`src/rtl/product_accumulator.sv`:
```
// ============================================================================
// product_accumulator
// ----------------------------------------------------------------------------
// Sums a fixed number of unsigned product words coming from an upstream
// registered multiplier and presents the total as a single result word.
// The sum saturates at the largest value the accumulator can hold. A sticky
// flag records that saturation happened during the run.
//
// A run has three phases:
//   IDLE  : waiting for a single-cycle start pulse. The previous result and
//           the saturation flag stay visible here.
//   ACCUM : in_ready is high and a term is taken on every in_valid cycle.
//           Bubbles (in_valid low) are allowed. After TERMS transfers the
//           result is registered.
//   DONE  : out_valid is high and out_data is held until out_ready.
//
// Every output is taken straight from a flop. The next-state logic therefore
// computes the next value of each output together with the next FSM state.
//
// Parameters
//   PRODW : width of the incoming unsigned product word
//   ACCW  : accumulator / result width (ACCW >= PRODW)
//   TERMS : number of products summed per result (TERMS >= 2)
//
// Ports
//   clock     : in  - single clock, rising-edge active
//   reset     : in  - asynchronous, active-low reset
//   start     : in  - single-cycle request to begin a run (used only in IDLE)
//   in_valid  : in  - in_data carries a valid product
//   in_data   : in  - unsigned product term, PRODW bits
//   in_ready  : out - a term is accepted this cycle (high only in ACCUM)
//   out_valid : out - out_data carries a completed result (high in DONE)
//   out_data  : out - accumulated, saturated sum, ACCW bits
//   out_ready : in  - downstream takes the result (used only in DONE)
//   busy      : out - high in every state except IDLE
//   sat       : out - sticky: saturation occurred in the current/last run
// ============================================================================
module product_accumulator #(
    parameter int PRODW = 16,
    parameter int ACCW  = 24,
    parameter int TERMS = 8
) (
    input  logic             clock,
    input  logic             reset,
    input  logic             start,
    input  logic             in_valid,
    input  logic [PRODW-1:0] in_data,
    output logic             in_ready,
    output logic             out_valid,
    output logic [ACCW-1:0]  out_data,
    input  logic             out_ready,
    output logic             busy,
    output logic             sat
);

    // The counter must be able to hold TERMS itself, because it increments
    // on the final transfer as well.
    localparam int              CNTW = $clog2(TERMS + 1);
    localparam logic [CNTW-1:0] LAST = CNTW'(TERMS - 1);
    localparam logic [CNTW-1:0] ONE  = CNTW'(1);

    typedef enum logic [1:0] {
        IDLE  = 2'd0,
        ACCUM = 2'd1,
        DONE  = 2'd2
    } state_t;

    state_t            state;
    state_t            state_next;
    logic [ACCW-1:0]   acc;
    logic [ACCW-1:0]   acc_next;
    logic [CNTW-1:0]   count;
    logic [CNTW-1:0]   count_next;
    logic [ACCW-1:0]   out_data_next;
    logic              out_valid_next;
    logic              in_ready_next;
    logic              busy_next;
    logic              sat_next;

    logic [ACCW:0]     sum_wide;
    logic [ACCW-1:0]   sum_sat;
    logic              overflow;
    logic              transfer;

    // Saturating adder. The sum is formed one bit wider than the
    // accumulator so that the carry out flags an overflow directly. The
    // product is zero-extended to the same width. On a carry the result
    // clamps to all ones. An already-saturated accumulator therefore stays
    // at the maximum for every later term.
    always_comb begin
        sum_wide = {1'b0, acc} + {{(ACCW - PRODW + 1){1'b0}}, in_data};
        overflow = sum_wide[ACCW];
        sum_sat  = overflow ? {ACCW{1'b1}} : sum_wide[ACCW-1:0];
        transfer = in_valid && in_ready;
    end

    // Next-state and next-output logic. Every register holds its value by
    // default, and each state changes only what it owns. start is looked at
    // only in IDLE and out_ready only in DONE. Both are therefore ignored
    // everywhere else without any extra gating. When start and out_ready are
    // both high in DONE, the DONE branch completes the handshake and the
    // start pulse is dropped.
    always_comb begin
        state_next     = state;
        acc_next       = acc;
        count_next     = count;
        out_data_next  = out_data;
        out_valid_next = out_valid;
        in_ready_next  = in_ready;
        busy_next      = busy;
        sat_next       = sat;

        case (state)
            IDLE: begin
                if (start) begin
                    acc_next      = '0;
                    count_next    = '0;
                    sat_next      = 1'b0;
                    in_ready_next = 1'b1;
                    busy_next     = 1'b1;
                    state_next    = ACCUM;
                end
            end

            ACCUM: begin
                if (transfer) begin
                    acc_next   = sum_sat;
                    count_next = count + ONE;
                    if (overflow) begin
                        sat_next = 1'b1;
                    end
                    // The last term goes straight into the result register.
                    // out_valid then rises on the very next cycle.
                    if (count == LAST) begin
                        out_data_next  = sum_sat;
                        out_valid_next = 1'b1;
                        in_ready_next  = 1'b0;
                        state_next     = DONE;
                    end
                end
            end

            DONE: begin
                if (out_ready) begin
                    out_valid_next = 1'b0;
                    busy_next      = 1'b0;
                    state_next     = IDLE;
                end
            end

            default: begin
                in_ready_next  = 1'b0;
                out_valid_next = 1'b0;
                busy_next      = 1'b0;
                state_next     = IDLE;
            end
        endcase
    end

    // State and output registers. Reset clears everything at once, without
    // waiting for a clock edge. This drops any partial or pending result,
    // so no out_valid can appear after reset is released.
    always_ff @(posedge clock or negedge reset) begin
        if (!reset) begin
            state     <= IDLE;
            acc       <= '0;
            count     <= '0;
            out_data  <= '0;
            out_valid <= 1'b0;
            in_ready  <= 1'b0;
            busy      <= 1'b0;
            sat       <= 1'b0;
        end else begin
            state     <= state_next;
            acc       <= acc_next;
            count     <= count_next;
            out_data  <= out_data_next;
            out_valid <= out_valid_next;
            in_ready  <= in_ready_next;
            busy      <= busy_next;
            sat       <= sat_next;
        end
    end

endmodule

```
`config.mk`:
```
export PLATFORM = asap7
export DESIGN_NAME = product_accumulator
export DESIGN_NICKNAME = d
export VERILOG_FILES = /design/src/rtl/product_accumulator.sv
export SDC_FILE = /design/constraint.sdc
export NUM_CORES = 1
export LEC_CHECK = 0
export BUFFER_PORTS_ARGS = -buffer_cell BUFx2_ASAP7_75t_R
export CAP_MARGIN = 20
export CORE_MARGIN = 1
export CORE_UTILIZATION = 30
export CORNER = TC
export CTS_CLUSTER_DIAMETER = 10
export DETAILED_ROUTE_END_ITERATION = 6
export HOLD_SLACK_MARGIN = 12.0
export MAX_ROUTING_LAYER = M5
export REMOVE_ABC_BUFFERS = 1
export SETUP_SLACK_MARGIN = 40.0
export SLEW_MARGIN = 20
export SYNTH_ARGS = -nofsm -noshare
export SYNTH_HDL_FRONTEND = slang
export SYNTH_SLANG_ARGS = --single-unit
export TNS_END_PERCENT = 1
```
`constraint.sdc`:
```
# times in ps, capacitances in fF
create_clock -name clock -period 530 [get_ports clock]
set_clock_uncertainty 10 [all_clocks]
set_input_delay 26.5 -clock clock [delete_from_list [all_inputs] [get_ports clock]]
set_output_delay 26.5 -clock clock [all_outputs]
set_load 1 [all_outputs]
```
### After elaboration in Yosys (flattened, before gate mapping)

Cells that the tools add are included.

| storage, ports and cells | value |
|---|---|
| flip-flop bits (word level) | 58 |
| input bits | 21 |
| output and inout port bits | 28 |
| logic and storage cells | 56 |

| cells by class | value |
|---|---|
| $add $sub $neg | 2 |
| equality and inequality tests | 8 |
| mux-type cells | 25 |
| bitwise operators | 3 |
| reduce and logical (&&, ||, !) cells | 10 |

Operators by type and width:

| cell | count |
|---|---|
| $mux 24 | 3 |
| $pmux 24 s2 | 1 |
| $add 24x16->25 | 1 |
| $reduce_and 4->1 | 4 |
| $ne 2x2->1 const B | 5 |
| $mux 1 | 9 |
| $pmux 1 s3 | 3 |
| $reduce_and 3->1 | 3 |
| $mux 2 | 4 |
| $mux 4 | 2 |
| $pmux 4 s2 | 1 |
| $pmux 2 s3 | 1 |
| $add 4x1->4 const B | 1 |
| $eq 4x3->1 const B | 1 |
| $not 1->1 | 3 |
| $eq 2x1->1 const B | 1 |
| $eq 2x2->1 const B | 1 |
| $logic_not 2->1 | 1 |
| $pmux 1 s2 | 1 |
| $reduce_bool 2->1 | 1 |
| $logic_and 1x1->1 | 1 |

### Longest topological paths before layout

Gate-level depths: netlist of the first run.

| depth | value |
|---|---|
| depth after elaboration | 4 |
| mapped depth | 11 |
| gate-level depth less buffers | 10 |

### Worst setup path before layout of the first run

OpenSTA, ideal clock, no wires.

| path | value |
|---|---|
| path type | reg-to-reg |
| start | reg acc[0] |
| end | reg acc[5] |
| library setup time | 8.5 ps |
| arrival | 375.2 ps |
| data required time | 511.5 ps |
| slack | 136.3 ps |
| stages on the path, launching flop included | 12 |
| buffers on the path | 1 |
| clock period less this slack | 393.7 ps |
| cell sequence | DFFASRHQNx1 INVx1 NAND2x1 FAx1 MAJx2 MAJx2 AO21x2 AO221x1 BUFx6f OR2x6 OR3x1 OA211x2 |

| on the way | value |
|---|---|
| word-level cells in the longest chain between the ends | 4 |

RTL lines:

| what | RTL line | RTL |
|---|---|---|
| start, declared | 70 | `logic [ACCW-1:0] acc;` |
| start signal, assigned | 175 | `acc <= acc_next;` |
| $add 24x16->25 | 91 | `sum_wide = {1'b0, acc} + {{(ACCW - PRODW + 1){1'b0}}, in_data};` |
| $mux 24 | 93 | `sum_sat = overflow ? {ACCW{1'b1}} : sum_wide[ACCW-1:0];` |
| $mux 24 | 126 | `if (transfer) begin` |
| $pmux 24 s2 | 113 | `case (state)` |

No other way between the ends. The select of a mux whose other input is x is not followed.
A chain may end at the register's enable or synchronous reset.

### Final worst setup path of the first run

| path | value |
|---|---|
| start | reg acc[0] |
| end | reg acc[4] |

Same word-level chain as after synthesis.

==> flow_summary.toml, run 1 <==
[die]
die-width_um = 16.4
std_cell_rows = 52
ioPinCount = 49
start_util = 0.309
die_h_um = 16.4
floorplan.core_area_um2 = 201
die_area_um2 = 268

[setup_path]
worst_setup_path_end_kind = "flip-flop"
critical_path.max_fanout = 17
critPathRequiredTime_ps = 580
cp.arrival_ps = 497
startpoint_type = "flip-flop"
worstSetupPathType = "reg2reg"

[timing]
period_needed_ps = 448
timing.max_slew.rel_slack = 0.419
fin_crit_sh = 0.845
postLayoutSetupSlackWorst_ps = 82.2
worst_margin_pin_slew_ps = 186
finalMaxSlewViolations = 0
max_clock_freq_ghz = 2.23
timing.setup.tns_ps = 0
finalHoldViolations = 0
grt_setup_unrepaired = "no"
finalSetupViolCount = 0

[clock_network]
clockRootBuffer = "BUFx4"
cts-buffers-inserted = 9
cts_sinks = 58
tritoncts = "built"
ctsHtreeMaxLevel = 3
maximum_buffer_depth_of_the_clock_tree = 2
cts.repair_timing.setup_buffer_count = 0
cts_hold_repair.buffers = 11
post_cts.resized_instances = 0
post_cts_clock_slew_at_the_launch_and_capture_registers_of_the_worst_setup_and_hold_paths_ps = 21
worst_skew_pair.late_latency_ps = 63

[routing]
post_drt_via_cell_ratio = 6.96
number_of_iterations_in_the_first_detailed_routing_pass = 4
wl_mm = 1.43
dr.first_iter.drc_count = 81
dr_total_vias = 4709
antenna_left = 0
dr_drc_count = 0
post_drt_wl_per_cell_um = 2.11

[synth]
synthesis.area_per_instance_um2 = 0.137
ys_async_sr_fraction = 1.00
synth-main-ff-cell = "DFFASRHQNx1"
postSynthRegisterBits = 58
netlist_instances = 453
synth_top_area_cell = "DFFASRHQNx1"
synth_cell_types = 40
share_of_synthesized_area_occupied_by_flip_flops_and_latches = 0.354
synth_top_cells_by_area = "DFFASRHQNx1 35%, XNOR2x2 7.2%, OA21x2 4.9%"
synth_top_area_frac = 0.354
post_synth_instance_area_um2 = 62.0
synth_warn = 1

[worst_hold_path]
min_path_type = "in2async"

[cells_and_area]
diodes = 0
layout.cells.most_common = "INVx1"
drive_gt1_frac = 0.393
most-common-layout-cells = "61 x INVx1, 60 x BUFx2, 58 x DFFASRHQNx1, 58 x TIEHIx1, 30 x OA21x2"
layout-area-overhead-vs-synth_pct = 17.5
nNetsFinal = 590

[global_routing]
grt-ovfl-total = 0
vias_in_the_first_global_route = 4299
grt_pass1_wl_mm = 2.22
grt_max_degree = 59
global_route_total_usage_across_every_layer = 0.0859

[placed_design]
post_place_worst_slack_ps = 86.7
detailedPlacementHpwl_mm = 1.04
globalplace.congestion = 0.656
buffer_ports.inserted = 48

[pwr]
power.density_mw_per_mm2 = 12100
ir_worst_vdd_uv = 2150
cellLeakagePower_nw = 49.5

[run_status]
run_status = "complete, no violations"

[flow_run]
drv.max_cap_violation_count = 0
-- synthesized netlist by cell type (all sizes together) (2+ instances only) --
| cell type | instances |
|---|---|
| INV | 62 |
| DFFASRHQN | 58 |
| AND2 | 30 |
| OA21 | 30 |
| XNOR2 | 30 |
| OR3 | 29 |
| AO21 | 28 |
| OA211 | 20 |
| BUF | 17 |
| AND3 | 16 |
| AOI21 | 15 |
| NAND2 | 14 |
| OAI21 | 14 |
| AO22 | 13 |
| OR2 | 12 |
| AO32 | 11 |
| NOR2 | 9 |
| OR4 | 7 |
| XOR2 | 6 |
| OA31 | 5 |
| AO221 | 4 |
| MAJ | 4 |
| NAND3 | 3 |
| NOR3 | 3 |
| OA221 | 3 |
| AND4 | 2 |
| AO211 | 2 |
| OA22 | 2 |
-- metal layers --
layer  track usage  up-vias  routed length [um]
M1               -     1753                   -
M2           0.148     2667                 566
M3           0.131      245                 699
M4          0.0195       44                 111
M5          0.0239        0                  51
M6               -        0                   0
M7               -        -                   0
-- where the power goes --
part / internal [mW] / switching [mW] / total [mW]
clock network: 0.0652 / 0.0508 / 0.116
logic: 0.279 / 0.244 / 0.522
registers: 0.204 / 0.0395 / 0.243
total: 0.548 / 0.334 / 0.882
-- layout make-up --
class | instances | area [um2]
Sequential cell | 58 | 22.0
Tie cell | 58 | 2.54
Clock buffer | 14 | 1.81
Inverter | 62 | 2.73
Timing Repair Buffer | 64 | 4.74
Multi-Input combinational cell | 315 | 35.9
Fill cell | 996 | 128
Clock inverter | 2 | 0.160
Tap cell | 104 | 3.03
-- per-stage QoR --
step           power (mW)  hold WS (ps)  cell area, um2   util  instances
3_5_place_dp        0.767          47.3            70.1  0.349        650
6_report            0.882          12.3            72.9  0.363        677
5_1_grt             0.918          14.3            72.9  0.363        677
4_1_cts             0.886          14.3            72.9  0.363        677
2_1_floorplan       0.673         -4.66            63.1      -        493
3_3_place_gp        0.762          46.1            70.1  0.349        650
-- worst max-delay path: stages (launching register included) --
cell and delay (ps):
DFFASRHQNx1 68, INVx1 18, NAND2x1 23, FAx1 30, MAJx2 40, MAJx2 36
AO21x2 35, AO221x1 60, BUFx3 48, OR3x1 35, OA211x2 35
-- cells by family after synthesis --
kind of cell | after synthesis | share of synthesized area
buf+inv | 79 | 0.0661
compound gates | 149 | 0.286
simple gates | 125 | 0.188
other cells | 1 | 0.000705
xor+xnor | 36 | 0.0936
fa+ha+maj | 5 | 0.0118
flops | 58 | 0.354
-- worst paths after layout --
path | from | to | slack [ps] | cells past startpoint
setup reg to reg | acc[0] | acc[4] | 82 | 10
setup / recovery | acc[0] | acc[4] | 82 | 10
hold / removal | reset | out_data[0] | 12 | 3
max in group asynchronous | reset | out_valid | 451 | 3
min in group clock | out_ready | state[1] | 19 | 5
hold reg to reg | out_valid | out_valid | 47 | 1
-- state kept, by name, summed over array words and instances, names as in the netlist --
register	cells
in_ready	1
acc	24
busy	1
state	2
out_valid	1
out_data	24
sat	1
count	4
(Power assumes the default switching activity.)
==> run 2, diff against run 1 <==
clock period = 369 ps   (was 530 ps; I/O delays follow)
==> flow_summary.toml, run 2 (same netlist as run 1, synthesis figures left out) <==
[die]
std_cell_rows = 52
die_area_um2 = 268
start_util = 0.309
die-width_um = 16.4
floorplan.core_area_um2 = 201
ioPinCount = 49
die_h_um = 16.4

[clock_network]
ctsHtreeMaxLevel = 3
cts-buffers-inserted = 9
worst_skew_pair.late_latency_ps = 62
tritoncts = "built"
clockRootBuffer = "BUFx4"
maximum_buffer_depth_of_the_clock_tree = 2
cts_sinks = 58
post_cts_clock_slew_at_the_launch_and_capture_registers_of_the_worst_setup_and_hold_paths_ps = 20

[placed_design]
post_place_worst_slack_ps = -24.5
detailedPlacementHpwl_mm = 1.08
globalplace.congestion = 0.608
buffer_ports.inserted = 48

[global_routing]
global_route_total_usage_across_every_layer = 0.0875
vias_in_the_first_global_route = 4538
grt_max_degree = 32
grt_pass1_wl_mm = 2.27
grt-ovfl-total = 0

[cells_and_area]
fill_cells = 1024
drive_gt1_frac = 0.437
layout.cells.most_common = "BUFx2"
nNetsFinal = 626
layout-area-overhead-vs-synth_pct = 23.1
most-common-layout-cells = "65 x BUFx2, 60 x INVx1, 58 x DFFASRHQNx1, 58 x TIEHIx1, 32 x BUFx3"
diodes = 0
layout_top_registers = "acc x24, out_data x24, count x4"

[setup_path]
cp.arrival_ps = 429
startpoint_type = "flip-flop"
reg2reg_setup_slack_ps = -11
worstSetupPathType = "reg2reg"
critPathRequiredTime_ps = 418
critical_path.max_fanout = 16
worst_setup_path_end_kind = "flip-flop"
critical_path.reg2reg.startpoint = "acc[0]"
worst_setup_startpoint = "acc[0]"

[timing]
fin_crit_sh = 1.03
timing.hold.ws_ps = 15.9
timing.max_slew.rel_slack = 0.546
grt_setup_unrepaired = "yes"
finalMaxSlewViolations = 0
postLayoutSetupSlackWorst_ps = -10.9
finalSetupViolCount = 19
max_clock_freq_ghz = 2.63
finalHoldViolations = 0
period_needed_ps = 380
worst_margin_pin_slew_ps = 145

[pwr]
report.power.total_mw = 1.30
cellLeakagePower_nw = 55.9
power.density_mw_per_mm2 = 17000
ir_worst_vdd_uv = 3570

[routing]
detail_route_m4_wl_um = 113
post_drt_wl_per_cell_um = 2.03
dr_drc_count = 0
m3WireLength_um = 728
antenna_left = 0
dr_total_vias = 4803
post_drt_via_cell_ratio = 6.74
dr.first_iter.drc_count = 88
number_of_iterations_in_the_first_detailed_routing_pass = 4
wl_mm = 1.45
routedLengthm2_um = 568

[run_status]
violations = "negative setup slack"
run_status = "complete, but fails checks"

[worst_hold_path]
min_path_type = "in2async"

[flow_run]
drv.max_cap_violation_count = 0
[run 2: cell count changes in the layout (fill, tap and decap cells not counted), moves of 2 or more]
cell,previous run,this run
BUFx3,5,32
BUFx2,60,65
BUFx10,4,0
BUFx8,0,4
AO22x2,0,3
BUFx6f,0,4
AND2x4,1,3
AO22x1,13,10
AND2x2,29,27
[run 2: report_power, final]
part           total [mW]  switching [mW]  internal [mW]  leakage, nW
logic               0.800           0.363          0.437         43.5
registers           0.346          0.0535          0.293         10.1
clock network       0.155          0.0687         0.0858         2.24
[run 2: cell type report]
| type | instances | area [um2] | area share |
|---|---|---|---|
| tie cells | 58 | 2.54 | 0.0332 |
| inverters | 62 | 2.74 | 0.0359 |
| well taps | 104 | 3.03 | 0.0397 |
| multi-input cells | 315 | 36.1 | 0.473 |
| clock buffers | 15 | 1.76 | 0.0231 |
| clock inverters | 1 | 0.0729 | 0.000955 |
| flip-flops and latches | 58 | 22.0 | 0.288 |
| repair buffers | 100 | 8.09 | 0.106 |
[run 2: worst paths after layout]
kind | to | cells past startpoint
worst min-delay path | acc[20] | 5
max in group asynchronous | acc[11] | 5
worst max-delay path | acc[0] | 10
worst max register to register | acc[0] | 10
worst min register to register | out_valid | 1
min in group clock | acc[8] | 4
[run 2: metal layers]
| layer | part of all wire | track usage | vias to the layer above |
|---|---|---|---|
| M7 | 0 | - | - |
| M6 | 0 | - | 0 |
| M5 | 0.026 | 0.0182 | 0 |
| M4 | 0.078 | 0.0218 | 38 |
| M3 | 0.50 | 0.138 | 240 |
| M2 | 0.39 | 0.149 | 2700 |
| M1 | - | - | 1825 |
[run 2: critical path, cell delays in order, from the launching register on]
cell         delay, ps
DFFASRHQNx1         63
INVx1               16
NAND2x1             20
FAx1                25
MAJx2               33
MAJx2               33
AO21x2              31
AO221x1             41
BUFx4f              34
OR3x1               32
OA211x2             36
[run 2: repair_timing]
action                                 in CTS  in global routing
setup buffers                               2                  1
setup endpoints to repair                  49                 50
resized for setup                           9                  1
endpoints found under the hold margin      41                  0
hold buffers                               15                  0
pin swaps                                  32                 14
[run 2: per-stage QoR]
stage	TNS, ps	utilization	std cells	instance area [um2]
6_report	-132	0.380	713	76.3
5_1_grt	-517	0.380	713	76.3
4_1_cts	-141	0.379	712	76.2
3_5_place_dp	-573	0.362	679	72.8
3_3_place_gp	-475	0.362	679	72.8
2_1_floorplan	-1213	-	493	63.1
==> run 3, diff against run 2 <==
--- a/config.mk
+++ b/config.mk
@@ -15,5 +15,4 @@
 export HOLD_SLACK_MARGIN = 12.0
 export MAX_ROUTING_LAYER = M5
-export REMOVE_ABC_BUFFERS = 1
 export SETUP_SLACK_MARGIN = 40.0
 export SLEW_MARGIN = 20
==> constraint.sdc (replaced) <==
# times in ps, capacitances in fF
create_clock -name clock -period 369 [get_ports clock]
set_clock_uncertainty 10 [all_clocks]
set_input_delay 0 -clock clock [delete_from_list [all_inputs] [get_ports clock]]
set_output_delay 0 -clock clock [all_outputs]
set_load 1 [all_outputs]
==> flow_summary.toml, run 3 (same netlist as run 1, synthesis figures left out) <==
[clock_network]
tritoncts = "built"
cts-buffers-inserted = 9
cts_sinks = 58
worst_skew_pair.late_latency_ps = 64
post_cts_clock_slew_at_the_launch_and_capture_registers_of_the_worst_setup_and_hold_paths_ps = 22
clockRootBuffer = "BUFx4"
maximum_buffer_depth_of_the_clock_tree = 2
ctsHtreeMaxLevel = 3

[worst_hold_path]
min_path_type = "in2async"

[run_status]
violations = "negative setup slack"
run_status = "complete, but fails checks"

[die]
die_h_um = 16.4
start_util = 0.309
ioPinCount = 49
die-width_um = 16.4
die_area_um2 = 268
std_cell_rows = 52
floorplan.core_area_um2 = 201

[setup_path]
rr_worst_depth = 10
critical_path.max_fanout = 9
reg2reg_setup_slack_ps = -12
worstSetupPathType = "reg2reg"
startpoint_type = "flip-flop"
critPathRequiredTime_ps = 416
worst_setup_path_end_kind = "flip-flop"
cp.arrival_ps = 428

[placed_design]
dpl-instance-area_um2 = 72.9
globalplace.congestion = 0.605
buffer_ports.inserted = 48
detailedPlacementHpwl_mm = 1.11

[routing]
post_drt_via_cell_ratio = 6.69
dr_total_vias = 4927
antenna_left = 0
dr.first_iter.drc_count = 138
wl_mm = 1.45
number_of_iterations_in_the_first_detailed_routing_pass = 3
dr_drc_count = 0
post_drt_wl_per_cell_um = 1.97

[pwr]
total_switching_power_uw = 497
report.power.total_mw = 1.31
cellInternalPower_uw = 816
clock_power_share = 0.116
p_comb_frac = 0.622
power_switching_share = 0.379
power.sequential.fraction = 0.262
ir_worst_vdd_uv = 3550
cellLeakagePower_nw = 57.0
power.density_mw_per_mm2 = 16900

[cells_and_area]
layout-area-overhead-vs-synth_pct = 25.5
nNetsFinal = 651
fill_cells = 1013
most-common-layout-cells = "88 x BUFx2, 60 x INVx1, 58 x DFFASRHQNx1, 58 x TIEHIx1, 34 x BUFx3"
layout_top_registers = "acc x24, out_data x24, count x4"
drive_gt1_frac = 0.455
area_of_all_placed_cells_without_fillers_um2 = 77.9
diodes = 0
layout.cells.most_common = "BUFx2"

[timing]
worst_margin_pin_slew_ps = 201
grt_setup_unrepaired = "yes"
max_clock_freq_ghz = 2.63
finalSetupViolCount = 21
postLayoutSetupSlackWorst_ps = -11.8
finalHoldViolations = 0
period_needed_ps = 381
finalMaxSlewViolations = 0
timing.max_slew.rel_slack = 0.370
fin_crit_sh = 1.03

[global_routing]
global_route_total_usage_across_every_layer = 0.0889
vias_in_the_first_global_route = 4673
grt_pass1_wl_mm = 2.33
grt-ovfl-total = 0
grt_max_degree = 43

[flow_run]
drv.max_cap_violation_count = 0
run 3: worst paths after layout:
| kind | start | end |
|---|---|---|
| setup / recovery | acc[0] | out_data[18] |
| hold / removal | reset | out_data[19] |
| setup reg to reg | acc[0] | out_data[18] |
| hold reg to reg | count[3] | count[3] |
| max in group asynchronous | reset | acc[10] |
| min in group clock | in_data[12] | acc[12] |
run 3: cell type report:
type,instances,area [um2],area share
clock buffers,12,1.50,0.0193
clock inverters,3,0.248,0.00318
inverters,62,2.74,0.0352
multi-input cells,315,36.0,0.463
flip-flops and latches,58,22.0,0.282
well taps,104,3.03,0.0390
tie cells,58,2.54,0.0326
repair buffers,125,9.80,0.126
run 3: worst max-delay path, stage by stage, from the launching register on:
cell	delay (ps)
DFFASRHQNx1	62
INVx1	16
NAND2x1	20
FAx1	27
MAJx2	35
MAJx2	33
AO21x2	30
AO221x1	41
BUFx6f	28
OR4x1	33
OA211x2	38
run 3: timing repair:
action / CTS / global route
pin swaps: 25 / 9
gates resized for setup: 6 / 0
setup endpoints to repair: 49 / 49
hold buffers: 38 / 2
endpoints found under the hold margin: 67 / 2
setup buffers: 1 / 0
run 3: metrics by stage:
step                hold WS, ps  cells  utilization  setup WS (ps)  TNS [ps]
finish                     15.9    737        0.388          -11.8      -157
global route               16.1    737        0.388          -21.3      -466
CTS                        12.2    735        0.387          -11.1      -125
detailed placement         22.5    681        0.363          -12.1      -113
global placement           22.4    681        0.363          -6.82     -30.8
floorplan                 -31.2    510            -          -15.7      -142
run 3: routing by layer:
metal / global-route usage / wire [um]
M2: 0.159 / 598
M3: 0.136 / 696
M4: 0.0189 / 117
M5: 0.0193 / 41
M6: - / 0
M7: - / 0
run 3: power by group through the flow:
stage	Combinational, mW	Clock [mW]	Sequential (mW)
after floorplan	0.628	0	0.347
after global placement	0.790	0	0.348
after detailed placement	0.797	0	0.349
after CTS	0.818	0.155	0.344
after global routing	0.857	0.162	0.349
final	0.816	0.153	0.344
